===== config.mk =====
export PLATFORM = asap7
export DESIGN_NAME = serial_subtractor
export DESIGN_NICKNAME = d
export VERILOG_FILES = /design/src/rtl/serial_subtractor.sv
export SDC_FILE = /design/constraint.sdc
export NUM_CORES = 1
export LEC_CHECK = 0
export CAP_MARGIN = 40
export CORE_MARGIN = 1
export CORE_UTILIZATION = 51
export CORNER = TC
export CTS_CLUSTER_SIZE = 20
export DETAILED_ROUTE_END_ITERATION = 8
export DONT_BUFFER_PORTS = 1
export PLACE_DENSITY_LB_ADDON = 0.2
export SYNTH_ARGS = -nofsm -noshare
export SYNTH_HDL_FRONTEND = slang
export SYNTH_SLANG_ARGS = --single-unit
export TNS_END_PERCENT = 50

===== constraint.sdc =====
# times in ps, capacitances in fF
create_clock -name clk -period 310 [get_ports clk]
set_clock_uncertainty 5 [all_clocks]
set_input_delay 31 -clock clk [delete_from_list [all_inputs] [get_ports clk]]
set_output_delay 31 -clock clk [all_outputs]
set_load 0.5 [all_outputs]

===== src/rtl/serial_subtractor.sv =====
`default_nettype none
// ============================================================================
// serial_subtractor : bit-serial diff = a - b - borrow_in, LSB first, with a
// start/busy/done handshake. Define SUB_OVERFLOW_EN to enable the overflow flag.
// Revision 1.0
// ============================================================================
module serial_subtractor #(
  parameter int WIDTH = 5
) (
  input  logic             clk,
  input  logic             reset,
  input  logic             start,
  input  logic [WIDTH-1:0] a,
  input  logic [WIDTH-1:0] b,
  input  logic             borrow_in,
  output logic             busy,
  output logic             done,
  output logic [WIDTH-1:0] diff,
  output logic             borrow_out,
  output logic             overflow
);

  localparam int CNT_W = (WIDTH > 1) ? $clog2(WIDTH) : 1;
  localparam logic [CNT_W-1:0] CNT_LAST = CNT_W'(WIDTH - 1);

  localparam logic [1:0] S_IDLE = 2'd0;
  localparam logic [1:0] S_RUN  = 2'd1;
  localparam logic [1:0] S_DONE = 2'd2;

  logic [1:0]       state_q, state_d;
  logic [WIDTH-1:0] ra_q, ra_d;
  logic [WIDTH-1:0] rb_q, rb_d;
  logic             br_q, br_d;
  logic [CNT_W-1:0] cnt_q, cnt_d;
  logic [WIDTH-1:0] diff_q, diff_d;
  logic             borrow_out_q, borrow_out_d;

  logic a_bit;
  logic b_bit;
  logic d_bit;
  logic br_next;
  logic load;
  logic last_step;

  assign a_bit   = ra_q[cnt_q];
  assign b_bit   = rb_q[cnt_q];
  assign d_bit   = a_bit ^ b_bit ^ br_q;
  assign br_next = (~a_bit & b_bit) | (~(a_bit ^ b_bit) & br_q);

  // Accept is possible both from IDLE and from the DONE cycle (back-to-back).
  assign load      = start && ((state_q == S_IDLE) || (state_q == S_DONE));
  assign last_step = (state_q == S_RUN) && (cnt_q == CNT_LAST);

  always_comb begin
    state_d      = state_q;
    ra_d         = ra_q;
    rb_d         = rb_q;
    br_d         = br_q;
    cnt_d        = cnt_q;
    diff_d       = diff_q;
    borrow_out_d = borrow_out_q;

    if (load) begin
      ra_d         = a;
      rb_d         = b;
      br_d         = borrow_in;
      cnt_d        = '0;
      diff_d       = '0;
      borrow_out_d = 1'b0;
      state_d      = S_RUN;
    end else begin
      case (state_q)
        S_RUN: begin
          diff_d = {d_bit, diff_q[WIDTH-1:1]};
          br_d   = br_next;
          cnt_d  = cnt_q + CNT_W'(1);
          if (last_step) begin
            borrow_out_d = br_next;
            state_d      = S_DONE;
          end
        end
        S_DONE:  state_d = S_IDLE;
        S_IDLE:  state_d = S_IDLE;
        default: state_d = S_IDLE;
      endcase
    end
  end

  always_ff @(posedge clk) begin
    if (reset) begin
      state_q      <= S_IDLE;
      ra_q         <= '0;
      rb_q         <= '0;
      br_q         <= 1'b0;
      cnt_q        <= '0;
      diff_q       <= '0;
      borrow_out_q <= 1'b0;
    end else begin
      state_q      <= state_d;
      ra_q         <= ra_d;
      rb_q         <= rb_d;
      br_q         <= br_d;
      cnt_q        <= cnt_d;
      diff_q       <= diff_d;
      borrow_out_q <= borrow_out_d;
    end
  end

`ifdef SUB_OVERFLOW_EN
  logic overflow_q, overflow_d;

  // On the last step the current operand bits are the sign bits.
  always_comb begin
    overflow_d = overflow_q;
    if (load) begin
      overflow_d = 1'b0;
    end else if (last_step) begin
      overflow_d = (a_bit != b_bit) && (d_bit != a_bit);
    end
  end

  always_ff @(posedge clk) begin
    if (reset) begin
      overflow_q <= 1'b0;
    end else begin
      overflow_q <= overflow_d;
    end
  end

  assign overflow = overflow_q;
`else
  assign overflow = 1'b0;
`endif

  assign busy       = (state_q == S_RUN);
  assign done       = (state_q == S_DONE);
  assign diff       = diff_q;
  assign borrow_out = borrow_out_q;

endmodule
`default_nettype wire


==> impl_metrics.env, run 1 <==
export IMPL_layout_nets=151
export IMPL_critPathKind="flip-flop to flip-flop"
export IMPL_routedWlPerCell_um=1.451
export IMPL_cts_sinks=22
export IMPL_gp_congestion=0.4726
export IMPL_hold_buffers=12
export IMPL_slowest_delay_ps=74
export IMPL_num_vias=997
export IMPL_grt_max_degree=14
export IMPL_port_buffers=0
export IMPL_fin_total_pwr_mw=0.1690
export IMPL_pwr_share_comb=0.199
export IMPL_final_cells=173
export IMPL_path_max_fanout=6
export IMPL_row_count=19
export IMPL_drv_slew=0
export IMPL_tns_ps=0
export IMPL_grt_pass1_vias=925
export IMPL_synthToLayoutAreaGrowth_pct=17.50
export IMPL_wl_um=251
export IMPL_die_area_um2=54.86
export IMPL_ant_nets=0
export IMPL_r2r_start="cnt_q[1]$_SDFFE_PP0P_"
export IMPL_status="finished clean"
export IMPL_p_leak_nw=14.89
export IMPL_gr_usage_m4=0.03591
export IMPL_hold_viol=0
export IMPL_power_frac_seq=0.557
export IMPL_track_usage=0.06095
export IMPL_grtUsagem3=0.1130
export IMPL_cp_arrival_ps=342
export IMPL_power_frac_clock=0.245
export IMPL_worst_hold_slack_ps=4.072
export IMPL_path_delay_family="compound AO/OA/AOI/OAI gates"
export IMPL_period_share=0.9654
export IMPL_postCtsSetupBuffers=0
export IMPL_critPathLaunchType="flip-flop"
export IMPL_busiest_layer="M2"
export IMPL_ys_top_cells_by_area="DFFHQNx1 (43%), OA211x2 (15%), NAND2x1 (8.8%), AND2x2 (5.3%), INVx1 (4.1%)"
export IMPL_gr_total_overflow=0
export IMPL_synth_ff_type="DFFHQNx1"
export IMPL_h_tree_depth=1
export IMPL_cp_startpoint="cnt_q[1]$_SDFFE_PP0P_"
export IMPL_syn_num_nets=128
export IMPL_path_cells="AND2x2 -> AO21x1 -> OR2x2 -> OA211x2 -> FAx1 -> OR3x1 -> OA211x2"
export IMPL_p_sw_mw=0.04392
export IMPL_syn_avg_cell_area_um2=0.1320
export IMPL_yosysWarningCount=1
export IMPL_core_um2=27.43
export IMPL_synth_async_reset_ratio=0
export IMPL_synth_top_area_share=0.4301
export IMPL_cts_buffer_depth=2
export IMPL_postCtsResizedCells=0
export IMPL_critical_path_buf_inv_count=0
export IMPL_hp_class="input pin to flip-flop"
export IMPL_io_pins=23
export IMPL_ys_types=24
export IMPL_drt_pass1_iter_count=4
export IMPL_placedCellCount=150
export IMPL_drt_initial_drc_count=37
export IMPL_synth_common_cells="DFFHQNx1 (22), OA211x2 (19), NAND2x1 (15), INVx1 (14), AND2x2 (9)"
export IMPL_drive_gt1_frac=0.4815
export IMPL_internal_power_mw=0.1250
export IMPL_cts_root_buf="BUFx2"
export IMPL_finalSetupViolCount=0
export IMPL_worst_setup_path_end_kind="flip-flop"
export IMPL_rsz0062_at_grt="false"
export IMPL_path_clk_slew_ps=38
export IMPL_use_m2=0.1266
export IMPL_drv_cap=0
export IMPL_die_w_um=7.407
export IMPL_critPathRequiredTime_ps=353
export IMPL_relSlewSlack=0.6977
export IMPL_cts_tree="done"
export IMPL_insertion_delay_ps=49
export IMPL_finalCriticalPeriod_ps=299.3
export IMPL_synthCells=113
export IMPL_diodes=0
export IMPL_fmax_mhz=3341
export IMPL_dpl_hpwl_um=176.1
export IMPL_ir_drop_mv=4.259
export IMPL_die_h_um=7.407
export IMPL_crit_top_cell="OA211x2"
export IMPL_initial_utilization=0.5438
export IMPL_drc=0
export IMPL_ys_seq_area_frac=0.4301
export IMPL_p_per_area_mw_per_mm2=9642
export IMPL_slowest_stage="DFFHQNx1"
export IMPL_grt_pass1_wl_um=401
export IMPL_worst_pin_slew_ps=96.74
export IMPL_cts_buffers=3
export IMPL_yosys_area_top_type="DFFHQNx1"
export IMPL_sw_frac_of_total=0.2599
export IMPL_hold_start="b[4]"
export IMPL_syn_area_um2=14.92
export IMPL_yosysMostFrequentCell="DFFHQNx1"
export IMPL_routed_via_density=5.763
export IMPL_synth_seq_cells=22
sequential cells by signal (all words and copies together), names as in the netlist:
| name | cells |
|---|---|
| borrow_out | 1 |
| br_q | 1 |
| cnt_q | 3 |
| diff | 5 |
| ra_q | 5 |
| rb_q | 5 |
| state_q | 2 |
cell usage in the layout (no fill, tap or decap), drive strengths merged:
cell and instances:
AND2 10, OR2 3, NAND2 15, OR3 6, OR4 2, OAI22 1
NOR2 2, AO21 5, FA 1, INV 15, AND3 1, AOI21 1
TIELO 1, OA211 19, BUF 28, XNOR2 2, OA21 1, DFFHQN 22
cells by family after synthesis:
kind of cell / after synthesis / share of synthesized area
adders and majority gates: 1 / 0.01369
AOI/OAI and AO/OA: 27 / 0.2023
DFF: 22 / 0.4301
and+or+nand+nor: 39 / 0.2395
other: 1 / 0.002933
buffers and inverters: 21 / 0.08895
xor gates and xnor gates: 2 / 0.02248
final timing paths:
| path | slack (ps) | endpoint | depth (start not counted) |
|---|---|---|---|
| worst max-delay path | 11 | diff[4]$_SDFFE_PP0P_ | 7 |
| worst min-delay path | 4 | rb_q[4]$_SDFFE_PP0P_ | 2 |
| worst max register to register | 11 | diff[4]$_SDFFE_PP0P_ | 7 |
| worst min register to register | 71 | diff[0]$_SDFFE_PP0P_ | 2 |
worst register-to-register path: cells and delay by family, from the launching register on:
family                     cells  stage delay (ps)
DFF                            1               74
AOI/OAI and AO/OA              3               96
and+or+nand+nor                3               83
adders and majority gates      1               41
metrics by stage:
stage                     cell area [µm²]  utilization  setup slack (ps)
after global placement              15.80       0.5763             19.76
after floorplan                     14.92            -             22.64
after CTS                           17.01       0.6204             8.581
after global routing                17.53       0.6390             2.560
final                               17.53       0.6390             10.72
after detailed placement            15.80       0.5763             15.47
layer usage:
| metal | wire [µm] | vias up |
|---|---|---|
| M4 | 25 | 16 |
| M7 | 0 | - |
| M2 | 95 | 517 |
| M1 | - | 413 |
| M3 | 120 | 51 |
| M6 | 0 | 0 |
| M5 | 10 | 0 |
power groups by stage:
stage,logic [mW],registers [mW],clock network [mW]
after floorplan,0.0285,0.0976,0
after global placement,0.0293,0.0978,0
after detailed placement,0.0297,0.0977,0
after CTS,0.0322,0.0941,0.0420
after global routing,0.0352,0.0943,0.0445
final,0.0336,0.0940,0.0413
final cells by class:
| cell class | instances | area (µm²) |
|---|---|---|
| tap | 38 | 1.108 |
| tie | 1 | 0.04374 |
| inverter | 15 | 0.6707 |
| multi-input combinational | 69 | 7.130 |
| sequential | 22 | 6.415 |
| clock buffer | 4 | 0.3353 |
| timing repair buffer | 24 | 1.823 |
| fill | 147 | 9.900 |
No activity file was read; power rests on OpenSTA's default activity.
==> run 2: changes to the inputs <==
--- a/config.mk
+++ b/config.mk
@@ -7,11 +7,12 @@
 export LEC_CHECK = 0
 export CAP_MARGIN = 40
 export CORE_MARGIN = 1
-export CORE_UTILIZATION = 51
+export CORE_UTILIZATION = 60
 export CORNER = TC
 export CTS_CLUSTER_SIZE = 20
 export DETAILED_ROUTE_END_ITERATION = 8
 export DONT_BUFFER_PORTS = 1
+export GPL_ROUTABILITY_DRIVEN = 0
 export PLACE_DENSITY_LB_ADDON = 0.2
 export SYNTH_ARGS = -nofsm -noshare
 export SYNTH_HDL_FRONTEND = slang
==> run 2 against run 1 <==
  * Clock power is 18% lower
  * Count of clock-buffer cells in the layout decreased by 1
  * Power shrank 5.7%
  * Cell area fell by 4.9%
  * Via count down 3.2%
  * Fmax barely moved
  * Flip-flop and latch count stayed put
  * Setup slack got worse by 0.26 ps
  * Critical path depth is the same
  * Non-clock buffer count fell by 10
  * Wire length decreased by 6.0%
==> impl_metrics.env, run 2 (synthesized netlist as in run 1, its figures left out) <==
export IMPL_reg2reg_to="diff[4]$_SDFFE_PP0P_"
export IMPL_worst_pin_slew_ps=99.19
export IMPL_path_max_fanout=6
export IMPL_cts_buffers=3
export IMPL_routed_via_density=6.031
export IMPL_worst_hold_slack_ps=1.483
export IMPL_finalSetupViolCount=0
export IMPL_relSlewSlack=0.6900
export IMPL_critPathKind="flip-flop to flip-flop"
export IMPL_wl_um=236
export IMPL_place_ws_ps=4.499
export IMPL_grt_pass1_wl_um=393
export IMPL_setup_ws_ps=10.46
export IMPL_drt_initial_drc_count=14
export IMPL_hp_class="input pin to flip-flop"
export IMPL_p_leak_nw=14.13
export IMPL_io_pins=23
export IMPL_rr_worst_depth=7
export IMPL_hold_end="state_q[1]$_SDFFE_PP0P_"
export IMPL_port_buffers=0
export IMPL_drive_gt1_frac=0.4435
export IMPL_num_vias=965
export IMPL_holdPathStages=3
export IMPL_h_tree_depth=1
export IMPL_drv_cap=0
export IMPL_status="finished clean"
export IMPL_drv_slew=0
export IMPL_die_area_um2=48.79
export IMPL_path_clk_slew_ps=35
export IMPL_diodes=0
export IMPL_cts_tree="done"
export IMPL_synthToLayoutAreaGrowth_pct=11.73
export IMPL_routedWlPerCell_um=1.475
export IMPL_core_um2=23.88
export IMPL_dpl_hpwl_um=167.7
export IMPL_hold_start="reset"
export IMPL_gr_total_overflow=0
export IMPL_final_common_cell="DFFHQNx1"
export IMPL_critPathLaunchType="flip-flop"
export IMPL_fmax_mhz=3338
export IMPL_p_per_area_mw_per_mm2=9559
export IMPL_r2r_start="cnt_q[1]$_SDFFE_PP0P_"
export IMPL_cts_buffer_depth=2
export IMPL_hold_viol=0
export IMPL_r2r_slack_ps=10
export IMPL_placedCellCount=145
export IMPL_grt_max_degree=20
export IMPL_initial_utilization=0.6245
export IMPL_cp_arrival_ps=341
export IMPL_period_share=0.9663
export IMPL_layout_common_cells="DFFHQNx1 (21), OA211x2 (19), NAND2x1 (15)"
export IMPL_track_usage=0.06166
export IMPL_critPathRequiredTime_ps=351
export IMPL_layout_nets=141
export IMPL_fin_total_pwr_mw=0.1593
export IMPL_worst_setup_path_end_kind="flip-flop"
export IMPL_finalCriticalPeriod_ps=299.5
export IMPL_ant_nets=0
export IMPL_drt_pass1_iter_count=5
export IMPL_insertion_delay_ps=47
export IMPL_rsz0062_at_grt="true"
export IMPL_n_fill_cell=143
export IMPL_ir_drop_mv=4.148
export IMPL_drc=0
export IMPL_die_w_um=6.985
export IMPL_cts_root_buf="BUFx2"
export IMPL_row_count=18
export IMPL_cts_sinks=22
export IMPL_grt_pass1_vias=957
export IMPL_die_h_um=6.985
export IMPL_final_cells=160
-- run 2: cell types whose count changed in the layout (fill, tap and decap cells not counted) --
cell	delta
DFFHQNx2	+1
DFFHQNx1	-1
BUFx3	-3
BUFx6f	+1
BUFx4f	-1
BUFx2	-8
-- run 2: critical path, stage by stage (launching register included) --
cell and delay [ps]:
DFFHQNx2 78, AND2x2 29, AO21x1 21, OR2x2 22, OA211x2 39, FAx1 39
OR3x1 30, OA211x2 35
-- run 2: per-layer routing --
layer / global-route usage / vias up / wire length (µm)
M1: - / 393 / -
M2: 0.1123 / 500 / 82
M3: 0.1317 / 57 / 117
M4: 0.02612 / 15 / 23
M5: 0.03101 / 0 / 13
M6: 0 / 0 / 0
M7: 0 / - / 0
-- run 2: what timing repair did --
item / in CTS / in global routing
gates resized for setup: 0 / 2
setup buffers: 0 / 1
endpoints found under the hold margin: 10 / 0
setup endpoints to repair: 0 / 2
hold buffers: 11 / 0
-- run 2: power breakdown --
| part | switching (mW) | internal, mW | total, mW |
|---|---|---|---|
| Combinational | 0.0131 | 0.0172 | 0.0303 |
| Clock | 0.0235 | 0.0102 | 0.0337 |
| Sequential | 0.00485 | 0.0905 | 0.0953 |
-- run 2: metrics by stage --
| step | util | cell area (µm²) | setup TNS, ps |
|---|---|---|---|
| after detailed placement | 0.6484 | 15.48 | 0 |
| after global placement | 0.6484 | 15.48 | 0 |
| after global routing | 0.6978 | 16.66 | -1.854 |
| final | 0.6978 | 16.66 | 0 |
| after CTS | 0.6911 | 16.50 | 0 |
| after floorplan | - | 14.92 | 0 |
-- run 2: layout make-up --
cell class              count  area, µm²  area share
repair buffers             14      1.123     0.06737
tie cells                   1    0.04374    0.002625
flip-flops and latches     22      6.430      0.3858
multi-input cells          69      7.130      0.4278
clock buffers               3     0.2187     0.01312
well taps                  36      1.050     0.06299
inverters                  15     0.6707     0.04025
-- run 2: how the worst max path moves through the flow --
| stage | endpoint | slack, ps | start |
|---|---|---|---|
| 2_1_floorplan | diff[4]$_SDFFE_PP0P_ | 23 | cnt_q[1]$_SDFFE_PP0P_ |
| 3_3_place_gp | diff[4]$_SDFFE_PP0P_ | 10 | cnt_q[1]$_SDFFE_PP0P_ |
| 3_5_place_dp | diff[4]$_SDFFE_PP0P_ | 4 | cnt_q[1]$_SDFFE_PP0P_ |
| 4_1_cts | diff[4]$_SDFFE_PP0P_ | 0.1 | cnt_q[1]$_SDFFE_PP0P_ |
| 5_1_grt | diff[4]$_SDFFE_PP0P_ | -2 | cnt_q[1]$_SDFFE_PP0P_ |
| 6_report | diff[4]$_SDFFE_PP0P_ | 10 | cnt_q[1]$_SDFFE_PP0P_ |
==> run 3: changes to the inputs <==
==> constraint.sdc (replaced) <==
# times in ps, capacitances in fF
create_clock -name clk -period 370 [get_ports clk]
set_clock_uncertainty 5 [all_clocks]
set_input_delay 37 -clock clk [delete_from_list [all_inputs] [get_ports clk]]
set_output_delay 37 -clock clk [all_outputs]
set_load 0.5 [all_outputs]
==> run 3 against run 2 <==
  * First-iteration DRC count up 43%
  * Sequential share of layout area rose by 0.22 points
  * Final cell count is 0.63% lower
  * Global-route usage about the same
  * Clock power up 3%
  * Hold slack gained 3.5 ps
  * Combinational power decreased by 17%
  * Power decreased by 12%
  * Critical endpoint unchanged
  * Largest cell class unchanged
  * Largest power group unchanged
==> impl_metrics.env, run 3 (synthesized netlist as in run 1, its figures left out) <==
export IMPL_status="finished clean"
export IMPL_diodes=0
export IMPL_p_leak_nw=13.61
export IMPL_cts_root_buf="BUFx2"
export IMPL_fmax_mhz=3156
export IMPL_layout_nets=139
export IMPL_grt_pass1_wl_um=392
export IMPL_core_um2=23.88
export IMPL_slowest_delay_ps=84
export IMPL_worst_setup_path_end_kind="flip-flop"
export IMPL_cts_buffer_depth=2
export IMPL_critPathRequiredTime_ps=412
export IMPL_drv_cap=0
export IMPL_setup_ws_ps=53.14
export IMPL_routedWlPerCell_um=1.409
export IMPL_ir_drop_mv=3.709
export IMPL_cts_buffers=3
export IMPL_critPathLaunchType="flip-flop"
export IMPL_final_cells=159
export IMPL_multi_input_area_um2=7.130
export IMPL_wl_um=224
export IMPL_critical_path_buf_inv_count=1
export IMPL_p_per_area_mw_per_mm2=8435
export IMPL_grt_max_degree=20
export IMPL_finalCriticalPeriod_ps=316.9
export IMPL_rsz0062_at_grt="false"
export IMPL_cts_sinks=22
export IMPL_seqCellArea_um2=6.415
export IMPL_ant_nets=0
export IMPL_drive_gt1_frac=0.4309
export IMPL_finalSetupViolCount=0
export IMPL_hold_viol=0
export IMPL_path_delay_family="compound AO/OA/AOI/OAI gates"
export IMPL_place_ws_ps=60.47
export IMPL_row_count=18
export IMPL_port_buffers=0
export IMPL_hp_class="input pin to flip-flop"
export IMPL_relSlewSlack=0.6860
export IMPL_drv_slew=0
export IMPL_drt_initial_drc_count=20
export IMPL_h_tree_depth=1
export IMPL_tns_ps=0
export IMPL_cp_arrival_ps=359
export IMPL_placedCellCount=144
export IMPL_track_usage=0.06213
export IMPL_worst_pin_slew_ps=100.5
export IMPL_die_h_um=6.985
export IMPL_routed_via_density=5.887
export IMPL_die_area_um2=48.79
export IMPL_period_share=0.8564
export IMPL_drc=0
export IMPL_insertion_delay_ps=48
export IMPL_crit_top_cell="OA211x2"
export IMPL_num_vias=936
export IMPL_slowest_stage="DFFHQNx1"
export IMPL_final_common_cell="DFFHQNx1"
export IMPL_path_clk_slew_ps=38
export IMPL_postCtsResizedCells=0
export IMPL_cts_tree="done"
export IMPL_synthToLayoutAreaGrowth_pct=10.85
export IMPL_die_w_um=6.985
export IMPL_io_pins=23
export IMPL_critPathKind="flip-flop to flip-flop"
export IMPL_drt_pass1_iter_count=2
export IMPL_dpl_hpwl_um=163.1
export IMPL_path_cells="INVx1 -> AO21x1 -> OR2x2 -> OA211x2 -> FAx1 -> OR3x1 -> OA211x2"
export IMPL_initial_utilization=0.6245
export IMPL_gr_total_overflow=0
export IMPL_grt_pass1_vias=933
export IMPL_n_fill_cell=130
export IMPL_path_max_fanout=8
export IMPL_layout_common_cells="DFFHQNx1 (22), OA211x2 (19), NAND2x1 (15)"
==> run 3: cell types whose count changed in the layout (fill, tap and decap cells not counted), sizes merged <==
cell  before  now
BUF       17   16
==> run 3: timing repair <==
item                                   4_1_cts  5_1_grt
endpoints found under the hold margin       10        0
setup buffers                                0        0
hold buffers                                11        0
==> run 3: worst min-delay path, stage by stage <==
cell and delay [ps]:
BUFx2 14, NOR2x1 9, BUFx2 18
==> run 3: path summary, 6_finish.rpt <==
path / from / to / slack (ps) / depth (start not counted)
setup / recovery: cnt_q[1]$_SDFFE_PP0P_ / diff[4]$_SDFFE_PP0P_ / 53 / 7
hold / removal: reset / state_q[1]$_SDFFE_PP0P_ / 5 / 3
setup reg to reg: cnt_q[1]$_SDFFE_PP0P_ / diff[4]$_SDFFE_PP0P_ / 53 / 7
hold reg to reg: diff[0]$_SDFFE_PP0P_ / diff[0]$_SDFFE_PP0P_ / 71 / 2
==> run 3: cell type report <==
type                       count  area share
timing repair buffer          12     0.05379
tie                            1    0.002646
tap                           36     0.06349
inverter                      15     0.04056
clock buffer                   4     0.02028
multi-input combinational     69      0.4312
sequential                    22      0.3880
==> run 3: stage by stage <==
stage | instance area [µm²] | hold WS, ps | total power [mW] | utilization
after floorplan | 14.92 | 29.41 | 0.1056 | -
after global placement | 15.40 | 29.59 | 0.1059 | 0.6447
after detailed placement | 15.40 | 29.73 | 0.1062 | 0.6447
after CTS | 16.53 | 4.742 | 0.1395 | 0.6923
after global routing | 16.53 | 3.118 | 0.1433 | 0.6923
final | 16.53 | 4.949 | 0.1395 | 0.6923
==> run 3: power breakdown <==
| group | internal, mW | switching (mW) | total (mW) |
|---|---|---|---|
| logic | 0.0142 | 0.0109 | 0.0251 |
| registers | 0.0757 | 0.00399 | 0.0797 |
| clock network | 0.0133 | 0.0213 | 0.0346 |
==> run 3: routing by layer <==
metal,wire (µm),GRT usage,vias to the layer above
M1,-,-,390
M2,86,0.1264,486
M7,0,0,-
M5,11,0.02498,0
M3,105,0.1240,47
M4,21,0.02949,13
M6,0,0,0
